<file path="src/rtl/seq_mul_pkg.sv">
// rtl/seq_mul_pkg.sv - shared types and helpers for the shift-add multiplier
// Contents:
//   state_e : controller states IDLE / CALC / DONE
//   MAG_W   : working width of mag(); operands up to MAG_W-1 bits are supported
//   mag()   : two's-complement magnitude of a sign-extended operand
package seq_mul_pkg;

   typedef enum logic [1:0] {
      IDLE = 2'd0,
      CALC = 2'd1,
      DONE = 2'd2
   } state_e;

   localparam int MAG_W = 64;

   // The caller sign-extends its operand to MAG_W bits when signed.
   // The most-negative value maps to 2^(W-1). That value fits the unsigned
   // W-bit field once the caller truncates the result back to W bits.
   function automatic logic [MAG_W-1:0] mag(input logic [MAG_W-1:0] v, input logic s);
      return (s && v[MAG_W-1]) ? -v : v;
   endfunction

endpackage

</file>
<file path="src/rtl/seq_mul_ctrl.sv">
// rtl/seq_mul_ctrl.sv - FSM and bit counter for the shift-add multiplier
// Ports:
//   clk, rst_n : clock, asynchronous active-low reset
//   start      : operation request, honoured in IDLE or DONE
//   zero       : either operand is zero (early exit)
//   load       : strobe, load operands and start CALC
//   shift      : strobe, retire one multiplier bit this edge
//   finish     : strobe, write the product register this edge
//   busy, done : registered status outputs
module seq_mul_ctrl
   import seq_mul_pkg::*;
#(
   parameter int WIDTH = 8
) (
   input  logic clk,
   input  logic rst_n,
   input  logic start,
   input  logic zero,
   output logic load,
   output logic shift,
   output logic finish,
   output logic busy,
   output logic done
);

   localparam int CW = $clog2(WIDTH);

   state_e          state;
   logic [CW-1:0]   cnt;
   logic            accept;
   logic            last;

   assign accept = start && (state == IDLE || state == DONE);
   assign last   = (cnt == CW'(WIDTH - 1));
   assign load   = accept && !zero;
   assign shift  = (state == CALC);
   // The early exit also writes product (as zero), so finish covers both paths.
   assign finish = (shift && last) || (accept && zero);

   always_ff @(posedge clk or negedge rst_n) begin
      if (!rst_n) begin
         state <= IDLE;
         cnt   <= '0;
         busy  <= 1'b0;
         done  <= 1'b0;
      end else begin
         case (state)
            IDLE, DONE: begin
               if (accept && zero) begin
                  state <= DONE;
                  done  <= 1'b1;
                  busy  <= 1'b0;
               end else if (accept) begin
                  state <= CALC;
                  cnt   <= '0;
                  busy  <= 1'b1;
                  done  <= 1'b0;
               end else begin
                  state <= IDLE;
                  done  <= 1'b0;
                  busy  <= 1'b0;
               end
            end
            CALC: begin
               cnt <= cnt + 1'b1;
               if (last) begin
                  state <= DONE;
                  busy  <= 1'b0;
                  done  <= 1'b1;
               end
            end
            default: begin
               state <= IDLE;
               busy  <= 1'b0;
               done  <= 1'b0;
            end
         endcase
      end
   end

endmodule

</file>
<file path="src/rtl/seq_mul_shift_add.sv">
// rtl/seq_mul_shift_add.sv - sequential shift-add multiplier, unsigned or signed
// Ports:
//   clk, rst_n  : clock, asynchronous active-low reset
//   start       : request, accepted in IDLE or DONE
//   a, b        : multiplicand / multiplier, sampled on the accepting edge
//   signed_mode : 1 = two's-complement operands
//   busy        : high while calculating
//   done        : one-cycle pulse, product valid from this cycle
//   product     : 2*WIDTH result, held until the next result is written
// WIDTH must be at least 2 and below MAG_W.
module seq_mul_shift_add
   import seq_mul_pkg::*;
#(
   parameter int WIDTH = 8
) (
   input  logic               clk,
   input  logic               rst_n,
   input  logic               start,
   input  logic [WIDTH-1:0]   a,
   input  logic [WIDTH-1:0]   b,
   input  logic               signed_mode,
   output logic               busy,
   output logic               done,
   output logic [2*WIDTH-1:0] product
);

   logic [WIDTH-1:0]   mcand;
   logic [WIDTH-1:0]   mq;
   logic [WIDTH-1:0]   hi;
   logic               neg;
   logic               load;
   logic               shift;
   logic               finish;
   logic               zero;
   logic [MAG_W-1:0]   a_ext;
   logic [MAG_W-1:0]   b_ext;
   logic [WIDTH:0]     sum;
   logic [2*WIDTH-1:0] nxt;
   logic [2*WIDTH-1:0] res;

   assign zero  = (a == '0) || (b == '0);
   assign a_ext = {{(MAG_W-WIDTH){signed_mode & a[WIDTH-1]}}, a};
   assign b_ext = {{(MAG_W-WIDTH){signed_mode & b[WIDTH-1]}}, b};

   // The upper half adds the multiplicand with its carry kept. Then
   // {carry, hi, mq} moves right one place, and mq's LSB drops out.
   assign sum = {1'b0, hi} + (mq[0] ? {1'b0, mcand} : '0);
   assign nxt = {sum, mq[WIDTH-1:1]};
   assign res = neg ? -nxt : nxt;

   seq_mul_ctrl #(.WIDTH(WIDTH)) u_ctrl (
      .clk    (clk),
      .rst_n  (rst_n),
      .start  (start),
      .zero   (zero),
      .load   (load),
      .shift  (shift),
      .finish (finish),
      .busy   (busy),
      .done   (done)
   );

   always_ff @(posedge clk or negedge rst_n) begin
      if (!rst_n) begin
         mcand   <= '0;
         mq      <= '0;
         hi      <= '0;
         neg     <= 1'b0;
         product <= '0;
      end else begin
         if (load) begin
            mcand <= WIDTH'(mag(a_ext, signed_mode));
            mq    <= WIDTH'(mag(b_ext, signed_mode));
            hi    <= '0;
            neg   <= signed_mode & (a[WIDTH-1] ^ b[WIDTH-1]);
         end else if (shift) begin
            {hi, mq} <= nxt;
         end
         // finish outside CALC is the zero-operand exit.
         if (finish)
            product <= shift ? res : '0;
      end
   end

endmodule

</file>
<file path="config.mk">
export PLATFORM = ihp-sg13g2
export DESIGN_NAME = seq_mul_shift_add
export DESIGN_NICKNAME = d
export VERILOG_FILES = /design/src/rtl/seq_mul_pkg.sv /design/src/rtl/seq_mul_ctrl.sv /design/src/rtl/seq_mul_shift_add.sv
export SDC_FILE = /design/constraint.sdc
export NUM_CORES = 1
export LEC_CHECK = 0
export BUFFER_PORTS_ARGS = -buffer_cell sg13g2_buf_2
export CAP_MARGIN = 10
export CORE_ASPECT_RATIO = 0.8
export CORE_MARGIN = 24
export CORE_UTILIZATION = 30
export CTS_BUF_LIST = sg13g2_buf_4 sg13g2_buf_8 sg13g2_buf_16
export DETAILED_ROUTE_END_ITERATION = 6
export MAX_ROUTING_LAYER = Metal4
export PLACE_DENSITY_LB_ADDON = 0.2
export SLEW_MARGIN = 40
export SYNTH_ARGS = -nofsm -noshare
export SYNTH_HDL_FRONTEND = slang
export SYNTH_HIERARCHICAL = 1
export SYNTH_SLANG_ARGS = --single-unit
</file>
<file path="constraint.sdc">
create_clock -name clk -period 2.44 [get_ports clk]
set_clock_uncertainty 0.2 [all_clocks]
set_input_delay 0.244 -clock clk [delete_from_list [all_inputs] [get_ports clk]]
set_output_delay 0.244 -clock clk [all_outputs]
set_load 0.005 [all_outputs]
</file>
Word level (Yosys, flattened, before mapping)
Cells that the tools add are included.
{"block": "word_totals", "n_memories": 0, "latch_bits": 0, "out_inout_bits": 18, "input_bits": 20, "ram_bits": 0, "register_bits": 48, "romBits": 0, "wordCells": 64}
{"block": "op_classes", "multipliers": 0, "n_div": 0, "n_bitwise": 4, "reduce_logical": 17, "n_addsub": 5, "n_lt_le_gt_ge": 0, "n_mux": 23, "eq_ne": 6, "n_shift": 0}
{"op": "8-bit two-way mux", "count": 7}
{"op": "16-bit two-way mux", "count": 2}
{"op": "8-bit logical NOT", "count": 2}
{"op": "16-bit negator", "count": 1}
{"op": "8-bit negator", "count": 2}
{"op": "8-bit by 8-bit adder with 9-bit output", "count": 1}
{"op": "1-bit logical AND", "count": 6}
{"op": "1-bit two-way mux", "count": 6}
{"op": "3-bit two-way mux", "count": 2}
{"op": "3-bit case mux with 2 select lines", "count": 1}
{"op": "2-bit two-way mux", "count": 2}
{"op": "2-bit by 1-bit != test with 1-bit output (second input constant)", "count": 2}
{"op": "1-bit case mux with 2 select lines", "count": 2}
{"op": "2-bit case mux with 2 select lines", "count": 1}
{"op": "2-bit nonzero test", "count": 2}
{"op": "3-bit by 1-bit adder with 3-bit output (second input constant)", "count": 1}
{"op": "1-bit bitwise AND", "count": 3}
{"op": "3-bit equality test (second input constant)", "count": 1}
{"op": "1-bit logical OR", "count": 3}
{"op": "3-bit AND reduction", "count": 1}
{"op": "2-bit by 1-bit equality test with 1-bit output (second input constant)", "count": 1}
{"op": "2-bit equality test (second input constant)", "count": 1}
{"op": "2-bit logical NOT", "count": 1}
{"op": "2-bit != test (second input constant)", "count": 1}
{"op": "other kinds (3)", "count": 3}

Depth between registers and ports, before layout
Gate-level depths: netlist of run 1.
{"block": "logic_depth", "word_depth": 6, "ltp_mapped": 13, "depth_no_buf": 13}

Hierarchy
The synthesis of run 1 kept the hierarchy.
{"mod": "seq_mul_shift_add", "cells_per_inst": 372, "seq_area_each_um2": 2008.5, "instances": 1, "area_each_um2": 5321.6}
{"mod": "seq_mul_ctrl", "cells_per_inst": 29, "seq_area_each_um2": 244.9, "instances": 1, "area_each_um2": 468.1}

Worst setup path after synthesis of run 1
OpenSTA, ideal clock, no wires.
{"block": "synth_timing", "path_type": "input to register", "from": "in a[1]", "to": "reg product[15]", "required_ns": 2.119, "t_arrival_ns": 1.637, "setup_ns": 0.121, "slack_ns": 0.482, "n_path_buf": 0, "cell_stages": 13, "cell_sequence": "nor4_1 -> nor2b_1 -> nor2b_1 -> nor2b_1 -> nand2b_1 -> o21ai_1 -> nand2_1 -> o21ai_1 -> nand2_2 -> nor2_1 -> nor2b_1 -> a21oi_1 -> nand4_1"}
{"block": "synth_between", "elab_chain_cells": 4}
{"item": "start, declared", "line": "seq_mul_shift_add.sv:19", "text": "input logic [WIDTH-1:0] a,"}
{"item": "8-bit logical NOT", "line": "seq_mul_shift_add.sv:41", "text": "assign zero = (a == '0) || (b == '0);"}
{"item": "1-bit logical OR", "line": "seq_mul_shift_add.sv:41"}
{"item": "named net zero", "line": "seq_mul_shift_add.sv:34", "text": "logic zero;"}
{"item": "1-bit logical AND", "line": "seq_mul_ctrl.sv:38", "text": "assign finish = (shift && last) || (accept && zero);"}
{"item": "1-bit logical OR", "line": "seq_mul_ctrl.sv:38"}
{"item": "named net finish", "line": "seq_mul_shift_add.sv:33", "text": "logic finish;"}
{"item": "end signal, assigned", "line": "seq_mul_shift_add.sv:81", "text": "product <= shift ? res : '0;"}
{"item": "end, declared", "line": "seq_mul_shift_add.sv:24", "text": "output logic [2*WIDTH-1:0] product"}
The timed path passes the listed nets, and every way through them passes these cells.
A chain may end at the register's enable or synchronous reset.

Worst setup path in the final report of run 1
{"block": "layout_timing", "from": "reg hi[0]", "to": "reg product[13]"}
{"block": "layout_between", "elab_chain_cells": 4}
{"item": "start, declared", "line": "seq_mul_shift_add.sv:29", "text": "logic [WIDTH-1:0] hi;"}
{"item": "start signal, assigned", "line": "seq_mul_shift_add.sv:77", "text": "{hi, mq} <= nxt;"}
{"item": "8-bit by 8-bit adder with 9-bit output (*)", "line": "seq_mul_shift_add.sv:47", "text": "assign sum = {1'b0, hi} + (mq[0] ? {1'b0, mcand} : '0);"}
{"item": "16-bit negator", "line": "seq_mul_shift_add.sv:49", "text": "assign res = neg ? -nxt : nxt;"}
{"item": "16-bit two-way mux (*)", "line": "seq_mul_shift_add.sv:49"}
{"item": "16-bit two-way mux (*)", "line": "seq_mul_shift_add.sv:81"}
Every way passes the cells marked *; elsewhere a longest branch is shown, timed or not.

==> impl_metrics.yaml, run 1 <==
run_status:
  status: "complete, no violations"
placement:
  io_buffers: 37
  place_congestion: 0.605
  dp_hpwl_um: 9370
  dp_cells: 452
pwr:
  pwr-share-comb: 0.448
  p_leak_nw: 799
  p_per_area_nw_per_um2: 633
  seqPwrFrac: 0.435
  internal_power_w: 0.00259
  p_sw_w: 0.00142
  switching_share: 0.354
  clkPwrFrac: 0.117
  finalPower_w: 0.00401
  ir_drop_mv: 10.4
critical_path:
  cp_slowest_stage_delay_ps: 370
  worstPathCellList: "nand3_1 > a221oi_1 > o21ai_1 > a21o_2 > a21oi_2 > mux2_2 > xnor2_1 > xnor2_1 > o21ai_1"
  worstPathArrival_ps: 2050
  critPathKind: "flop to flop"
  path_delay_family: "compound AO/OA/AOI/OAI gates"
  cp.required_ps: 2290
  worstSetupPathDepth: 9
  start_kind: "flop"
  endpoint_kind: "flop"
  cp.buffers_inverters: 0
  cp_max_fo: 5
  crit_slowest_cell: "a221oi_1"
  rr_worst_depth: 9
synthesis:
  synthDistinctLibCells: 35
  netlist_area_um2: 5790
  synth.top_cells.by_count: "47 x nand2_1, 46 x dfrbpq_1, 45 x nor2_1, 39 x o21ai_1, 32 x a21oi_1"
  synth-seq-cells: 46
  yosys.area.top_type: "dfrbpq_1"
  synthMostInstantiatedCell: "nand2_1"
  synth_warnings: 4
  yosys_most_used_dff: "dfrbpq_1"
  synth_top_area_frac: 0.389
  syn_inst: 401
  yosysSeqAreaShare: 0.389
  yosys-top-cells-area: "dfrbpq_1 39%, o21ai_1 6.1%, nand2_1 5.9%, nor2_1 5.6%, xnor2_1 5.5%"
  syn-mean-instance-area_um2: 14.4
  syn_nets: 421
floorplanning:
  pin_count: 38
  coreArea_um2: 18800
  row_count: 32
  die_area_um2: 35000
  fp.dieH_um: 172
  initial_core_util: 0.309
  taps: 0
  dieWidth_um: 203
sta:
  finalHoldViolations: 0
  tightest_slew_ps: 344
  drv_fanout: 0
  final_max_slew_viol_count: 0
  rsz0062_at_grt: "no"
  slew_headroom: 0.863
  finalSetupTns_ps: 0
  fmax_mhz: 454
  period_minus_slack_ps: 2200
  period_share: 0.902
  finalSetupViolCount: 0
  fin_hold_ws_ps: 40.6
detailed_routing:
  drt-wirelength-per-cell_um: 25.5
  wl_metal2_um: 5290
  drt-total-wl_um: 11800
  dr_wl_metal3_um: 6390
  drt_iter0_drc: 129
  post-route-drc-count: 0
  final_antenna_net_count: 0
  wl_metal4_um: 140
  num_vias: 2858
  vias_per_cell: 6.17
  first_pass_iters: 4
finish:
  area_growth_pct: 9.40
  drive_above_1_share: 0.119
  fin_cells: 463
  num-nets-final: 483
  n_antenna_cell: 0
grt:
  grt_pass1_vias: 3065
  grt_pass1_wl_um: 19100
  gr-usage-all-layers: 0.0664
  grt_max_degree: 9
  overflow: 0
  antenna_found_initial: 0
clock_network:
  clkSinkCount: 46
  cts_max_path_buffers: 2
  clkLatencyLatePin_ps: 180
  cts_htree_levels: 3
  cts_setup_buffers: 0
  cts_resized: 0
  cts_hold_buf: 0
  cts-root-buf: "buf_8"
  clk_pin_slew_ps: 30
  cts_tree: "done"
  numCtsBuffers: 9
job:
  cap_viol_max_count: 0
hold_path:
  worst_hold_path_type: "primary input to flop"
  hold_depth: 3
==> routing by layer <==
metal | global-route usage | vias to the layer above | part of all wire
Metal3 | 0.0920 | 18 | 0.54
Metal5 | - | - | 0
Metal1 | - | 1537 | -
Metal4 | 0 | 0 | 0.012
Metal2 | 0.0989 | 1303 | 0.45
==> layout by cell type (no fill, tap or decap), types with 2 or more instances in the layout <==
master / count
nor3_1: 11
nand2b_1: 10
a21o_1: 2
nand3_1: 18
xor2_1: 12
buf_2: 38
or4_1: 2
nand2_1: 47
and2_1: 5
a22oi_1: 3
buf_8: 9
or3_1: 4
and4_1: 2
o21ai_1: 39
a221oi_1: 8
a21oi_1: 32
dfrbpq_1: 46
nor2b_1: 11
nand3b_1: 5
nor4_1: 7
or2_1: 2
inv_1: 21
nor2_1: 45
buf_1: 34
nand4_1: 8
xnor2_1: 22
mux2_1: 11
mux2_2: 2
==> flip-flops by register name, indices dropped and copies added, names as in the netlist <==
signal and cells:
hi 8, mcand 8, mq 8, neg 1, product 16, u_ctrl/cnt 3, u_ctrl/done 1, u_ctrl/state 1
==> kinds of logic (layout without fill, tap and decap cells) <==
family | Yosys count | after routing | share of synthesized area
and+or+nand+nor | 181 | 181 | 0.271
AOI/OAI and AO/OA | 86 | 86 | 0.146
DFF | 46 | 46 | 0.389
buffers and inverters | 41 | 103 | 0.0671
xor gates and xnor gates | 34 | 34 | 0.0852
muxes | 13 | 13 | 0.0414
==> path summary, 6_finish.rpt <==
kind | from | to | slack [ps]
worst max-delay path | hi[0] | product[13] | 240
worst min-delay path | b[0] | mq[0] | 40
max in group asynchronous | rst_n | product[9] | 1330
min in group asynchronous | rst_n | mcand[4] | 130
worst max register to register | hi[0] | product[13] | 240
worst min register to register | product[10] | product[10] | 90
==> cell type report <==
class | instances | area [um^2]
Clock buffer | 9 | 212
Clock inverter | 2 | 10.9
Fill cell | 1258 | 12400
Inverter | 19 | 103
Multi-Input combinational cell | 314 | 3150
Sequential cell | 46 | 2250
Timing Repair Buffer | 73 | 606
==> power groups by stage <==
| stage | logic [W] | clock network [W] | registers, W |
|---|---|---|---|
| global placement | 0.00179 | 0 | 0.00175 |
| detailed placement | 0.00180 | 0 | 0.00175 |
| floorplan | 0.00146 | 0 | 0.00168 |
| CTS | 0.00181 | 0.000481 | 0.00175 |
| global route | 0.00204 | 0.000509 | 0.00179 |
| finish | 0.00179 | 0.000470 | 0.00174 |
==> worst min-delay path: stages <==
cell	delay [ps]
buf_2	70
nand2_1	40
o21ai_1	40
==> metrics by stage <==
stage,util,area (um^2),setup slack (ps)
final,0.338,6330,238
after global routing,0.338,6330,94.0
after CTS,0.338,6330,250
after detailed placement,0.326,6110,204
after global placement,0.326,6110,265
after floorplan,-,5790,482
Power figures use the tool's default switching activity.
==> inputs of run 2 (changes only) <==
- PLACE_DENSITY_LB_ADDON: 0.2 -> default
==> impl_metrics.yaml, run 2 (same netlist as run 1, synthesis figures left out) <==
floorplanning:
  die_area_um2: 35000
  initial_core_util: 0.309
  coreArea_um2: 18800
  fp.dieH_um: 172
  pin_count: 38
  taps: 0
  dieWidth_um: 203
  row_count: 32
finish:
  n_antenna_cell: 0
  largest-register: "product"
  largest_register_ff_count: 16
  drive_above_1_share: 0.120
  fill_cells: 1269
  finalInstanceArea_um2: 6310
  area_growth_pct: 8.93
  layout_commonest_cell: "nand2_1"
  layout_common_cells: "47 x nand2_1, 46 x dfrbpq_1, 45 x nor2_1"
  num-nets-final: 480
sta:
  finalSetupTns_ps: 0
  drv_fanout: 0
  final_max_slew_viol_count: 0
  period_share: 0.894
  tightest_slew_ps: 326
  fin_hold_ws_ps: 45.0
  finalHoldViolations: 0
  rsz0062_at_grt: "no"
  period_minus_slack_ps: 2180
  fmax_mhz: 458
  finalSetupViolCount: 0
  slew_headroom: 0.870
clock_network:
  cts_setup_buffers: 0
  cts-root-buf: "buf_8"
  numCtsBuffers: 9
  cts_resized: 0
  cts_tree: "done"
  clk_pin_slew_ps: 30
  cts_hold_buf: 0
  clkSinkCount: 46
  clkLatencyLatePin_ps: 180
  cts_htree_levels: 3
  cts_max_path_buffers: 2
detailed_routing:
  final_antenna_net_count: 0
  first_pass_iters: 4
  drt-wirelength-per-cell_um: 24.9
  drt-total-wl_um: 11500
  vias_per_cell: 6.41
  num_vias: 2947
  drt_iter0_drc: 203
  post-route-drc-count: 0
pwr:
  ir_drop_mv: 12.3
  p_sw_w: 0.00143
  internal_power_w: 0.00258
  pwr-share-comb: 0.445
  p_per_area_nw_per_um2: 636
  switching_share: 0.357
  seqPwrFrac: 0.439
  p_leak_nw: 799
  clkPwrFrac: 0.116
placement:
  io_buffers: 37
  placedInstanceArea_um2: 6080
  place_congestion: 0.618
  dp_hpwl_um: 9230
critical_path:
  crit_slowest_cell: "a221oi_1"
  rr_worst_depth: 9
  cp_max_fo: 5
  worstSetupPathDepth: 9
  cp.buffers_inverters: 0
  r2r-start: "mcand[0]"
  crit_start: "mcand[0]"
  start_kind: "flop"
  worstPathCellList: "nand3_1 > a221oi_1 > o21ai_1 > a21o_2 > a21oi_2 > mux2_2 > xnor2_1 > xnor2_1 > o21ai_1"
  path_delay_family: "compound AO/OA/AOI/OAI gates"
  rrSetupSlack_ps: 260
  endpoint_kind: "flop"
  worstPathArrival_ps: 2020
  cp_slowest_stage_delay_ps: 330
  critPathKind: "flop to flop"
  rr_endpoint: "product[13]"
  cp.required_ps: 2280
  crit_end: "product[13]"
hold_path:
  worst_hold_path_type: "primary input to flop"
grt:
  grt_pass1_vias: 2999
  gr-usage-all-layers: 0.0637
  grt_max_degree: 9
  antenna_found_initial: 0
  overflow: 0
  grt_pass1_wl_um: 18600
run_status:
  status: "complete, no violations"
job:
  cap_viol_max_count: 0
-- run 2: cell count changes in the layout (fill, tap and decap cells not counted) --
cell,previous run,this run
buf_1,34,31
buf_4,1,0
buf_2,38,39
-- run 2: routing by layer --
metal / part of all wire / vias up / wire [um] / track usage
Metal5: 0 / - / 0 / -
Metal4: 0.022 / 0 / 257 / 0.000389
Metal3: 0.53 / 62 / 6050 / 0.0838
Metal2: 0.45 / 1350 / 5160 / 0.100
Metal1: - / 1535 / - / -
-- run 2: worst min path at each step --
stage                     startpoint          to  slack (ps)  cells after the start
after floorplan           product[5]  product[5]          80                      2
after global placement    product[6]  product[6]          80                      2
after detailed placement  product[3]  product[3]          80                      2
after CTS                       b[0]       mq[0]          30                      3
after global routing            b[0]       mq[0]          50                      3
final                           b[0]       mq[0]          50                      3
-- run 2: area by class of cell --
type                       count  area [um^2]  share of cell area
timing repair buffer          70          579              0.0918
clock buffer                   9          212              0.0337
sequential                    46         2250               0.357
clock inverter                 2         10.9             0.00173
inverter                      19          103              0.0164
multi-input combinational    314         3150               0.499
-- run 2: power groups by stage --
stage / sequential, W / combinational, W / clock [W]
detailed placement: 0.00177 / 0.00178 / 0
CTS: 0.00176 / 0.00179 / 0.000475
floorplan: 0.00168 / 0.00146 / 0
global route: 0.00180 / 0.00200 / 0.000503
global placement: 0.00176 / 0.00174 / 0
finish: 0.00176 / 0.00179 / 0.000467
-- run 2: through the flow --
| stage | utilization | instances | total power, W | setup slack [ps] |
|---|---|---|---|---|
| 2_1_floorplan | - | 401 | 0.00314 | 482 |
| 3_3_place_gp | 0.324 | 449 | 0.00349 | 259 |
| 3_5_place_dp | 0.324 | 449 | 0.00355 | 144 |
| 4_1_cts | 0.336 | 460 | 0.00402 | 282 |
| 5_1_grt | 0.336 | 460 | 0.00431 | 80.5 |
| 6_report | 0.336 | 460 | 0.00401 | 258 |
-- run 2: worst reg2reg max path, stage delays in order, from the launching register on --
cell	delay [ps]
dfrbpq_1	240
nand3_1	230
a221oi_1	330
o21ai_1	180
a21o_2	190
a21oi_2	90
mux2_2	210
xnor2_1	150
xnor2_1	130
o21ai_1	100
==> inputs of run 3 (changes only) <==
- ABC_AREA: default -> 1
- SKIP_CTS_REPAIR_TIMING: default -> 1
==> impl_metrics.yaml, run 3 <==
run_status:
  status: "complete, no violations"
sta:
  period_share: 0.829
  rsz0062_at_grt: "no"
  drv_fanout: 0
  slew_headroom: 0.842
  period_minus_slack_ps: 2020
  tightest_slew_ps: 397
  finalHoldViolations: 0
  fmax_mhz: 495
  setup_ws_ps: 418
  finalSetupTns_ps: 0
  finalSetupViolCount: 0
  final_max_slew_viol_count: 0
critical_path:
  rr_endpoint: "product[15]"
  rrSetupSlack_ps: 480
  worstPathArrival_ps: 1870
  r2r-start: "neg"
  critPathKind: "primary input to flop"
  cp_max_fo: 8
  rr_worst_depth: 18
  start_kind: "primary input"
  cp.required_ps: 2280
  endpoint_kind: "flop"
grt:
  grt_pass1_vias: 2499
  antenna_found_initial: 0
  grt_pass1_wl_um: 14600
  gr-usage-all-layers: 0.0580
  grt_max_degree: 9
  overflow: 0
synthesis:
  synth-seq-cells: 46
  syn_inst: 346
  synthDistinctLibCells: 29
  synth_warnings: 4
  syn-mean-instance-area_um2: 14.4
  synth.top_cells.by_count: "62 x nand2_1, 49 x o21ai_1, 46 x dfrbpq_1, 35 x inv_1, 29 x nand3_1"
  synthMostInstantiatedCell: "nand2_1"
  yosysSeqAreaShare: 0.454
  yosys-top-cells-area: "dfrbpq_1 45%, nand2_1 9.1%, o21ai_1 9.0%, nand3_1 5.3%, xnor2_1 4.7%"
  netlist_area_um2: 4970
  yosys_most_used_dff: "dfrbpq_1"
  yosys.area.top_type: "dfrbpq_1"
  syn_nets: 366
  synth_top_area_frac: 0.454
detailed_routing:
  drt-wirelength-per-cell_um: 22.4
  wl_metal2_um: 3910
  post-route-drc-count: 0
  dr_wl_metal3_um: 5020
  num_vias: 2376
  drt_iter0_drc: 121
  wl_metal4_um: 143
  first_pass_iters: 4
  final_antenna_net_count: 0
  drt-total-wl_um: 9080
  vias_per_cell: 5.87
floorplanning:
  fp.dieH_um: 163
  pin_count: 38
  taps: 0
  initial_core_util: 0.316
  die_area_um2: 31300
  coreArea_um2: 15700
  dieWidth_um: 192
  row_count: 29
clock_network:
  clk_pin_slew_ps: 30
  clkSinkCount: 46
  cts_max_path_buffers: 2
  cts_tree: "done"
  numCtsBuffers: 9
  cts_htree_levels: 3
  clkLatencyLatePin_ps: 180
  cts-root-buf: "buf_8"
finish:
  layout_commonest_cell: "nand2_1"
  fill_cells: 1040
  largest-register: "product"
  drive_above_1_share: 0.190
  multi_input_area_um2: 2350
  largest_register_ff_count: 16
  fin_cells: 405
  area_growth_pct: 11.7
  register_area_um2: 2250
  num-nets-final: 425
  n_antenna_cell: 0
  layout_common_cells: "62 x nand2_1, 49 x o21ai_1, 46 x dfrbpq_1"
placement:
  dpl_worst_slack_ps: 269
  io_buffers: 37
  place_congestion: 0.608
  dp_hpwl_um: 7420
  dp_cells: 394
hold_path:
  hold_depth: 3
  worst_hold_path_type: "primary input to flop"
  worstHoldStart: "b[7]"
  holdPathEnd: "mq[7]"
pwr:
  p_per_area_nw_per_um2: 597
  ir_drop_mv: 5.92
  p_leak_nw: 662
job:
  cap_viol_max_count: 0
[run 3: cell types whose count changed after synthesis, sizes merged, moves of 11 or more]
cell,change
inv,+21
buf,-13
nor2,-26
a21oi,-16
nand3,+11
nand2,+34
mux2,-12
[run 3: area by class of cell]
class,count,area share
clock buffers,9,0.0383
clock inverters,2,0.00196
inverters,40,0.0422
multi-input cells,251,0.424
flip-flops and latches,46,0.406
repair buffers,57,0.0870
[run 3: worst max-delay path by stage]
stage                     startpoint           to  slack (ps)  depth (start not counted)
after global routing            a[0]   product[1]         250                         15
after global placement          a[0]        hi[4]         300                         13
final                           a[0]   product[1]         420                         15
after CTS                       a[0]   product[1]         460                         15
after floorplan                 a[0]        hi[0]         540                         13
after detailed placement        a[0]  product[10]         270                         13
[run 3: critical path, stage by stage]
cell      delay [ps]
buf_2             60
inv_1             60
nand3b_1         110
nand2b_1         130
nor3_1           120
nor2b_1          160
nand2b_1          80
o21ai_1           60
nand3_1          130
o21ai_1          190
nand2_2          130
buf_1            170
a21oi_1          100
o21ai_1           80
o21ai_1           40
[run 3: cells by family after synthesis]
group | Yosys count | synth area share
simple gates | 155 | 0.267
compound gates | 75 | 0.144
buf+inv | 49 | 0.0727
flops | 46 | 0.454
xor+xnor | 20 | 0.0585
mux | 1 | 0.00365
[run 3: layer usage]
metal / GRT usage / share of wire / vias to the layer above
Metal3: 0.0812 / 0.55 / 22
Metal5: - / 0 / -
Metal2: 0.0853 / 0.43 / 1074
Metal1: - / - / 1280
Metal4: 0.000720 / 0.016 / 0
[run 3: power by group]
group	internal, W	total [W]	switching, W
registers	0.00148	0.00162	0.000147
logic	0.000491	0.00122	0.000732
clock network	0.000273	0.000463	0.000189
[run 3: metrics by stage]
step	hold WS (ps)	utilization	power, W	cell area [um^2]
final	59.3	0.352	0.00331	5540
after global routing	48.6	0.352	0.00356	5540
after CTS	50.2	0.352	0.00334	5540
after detailed placement	80.4	0.338	0.00286	5320
after global placement	83.7	0.338	0.00284	5320
after floorplan	75.3	-	0.00255	4970
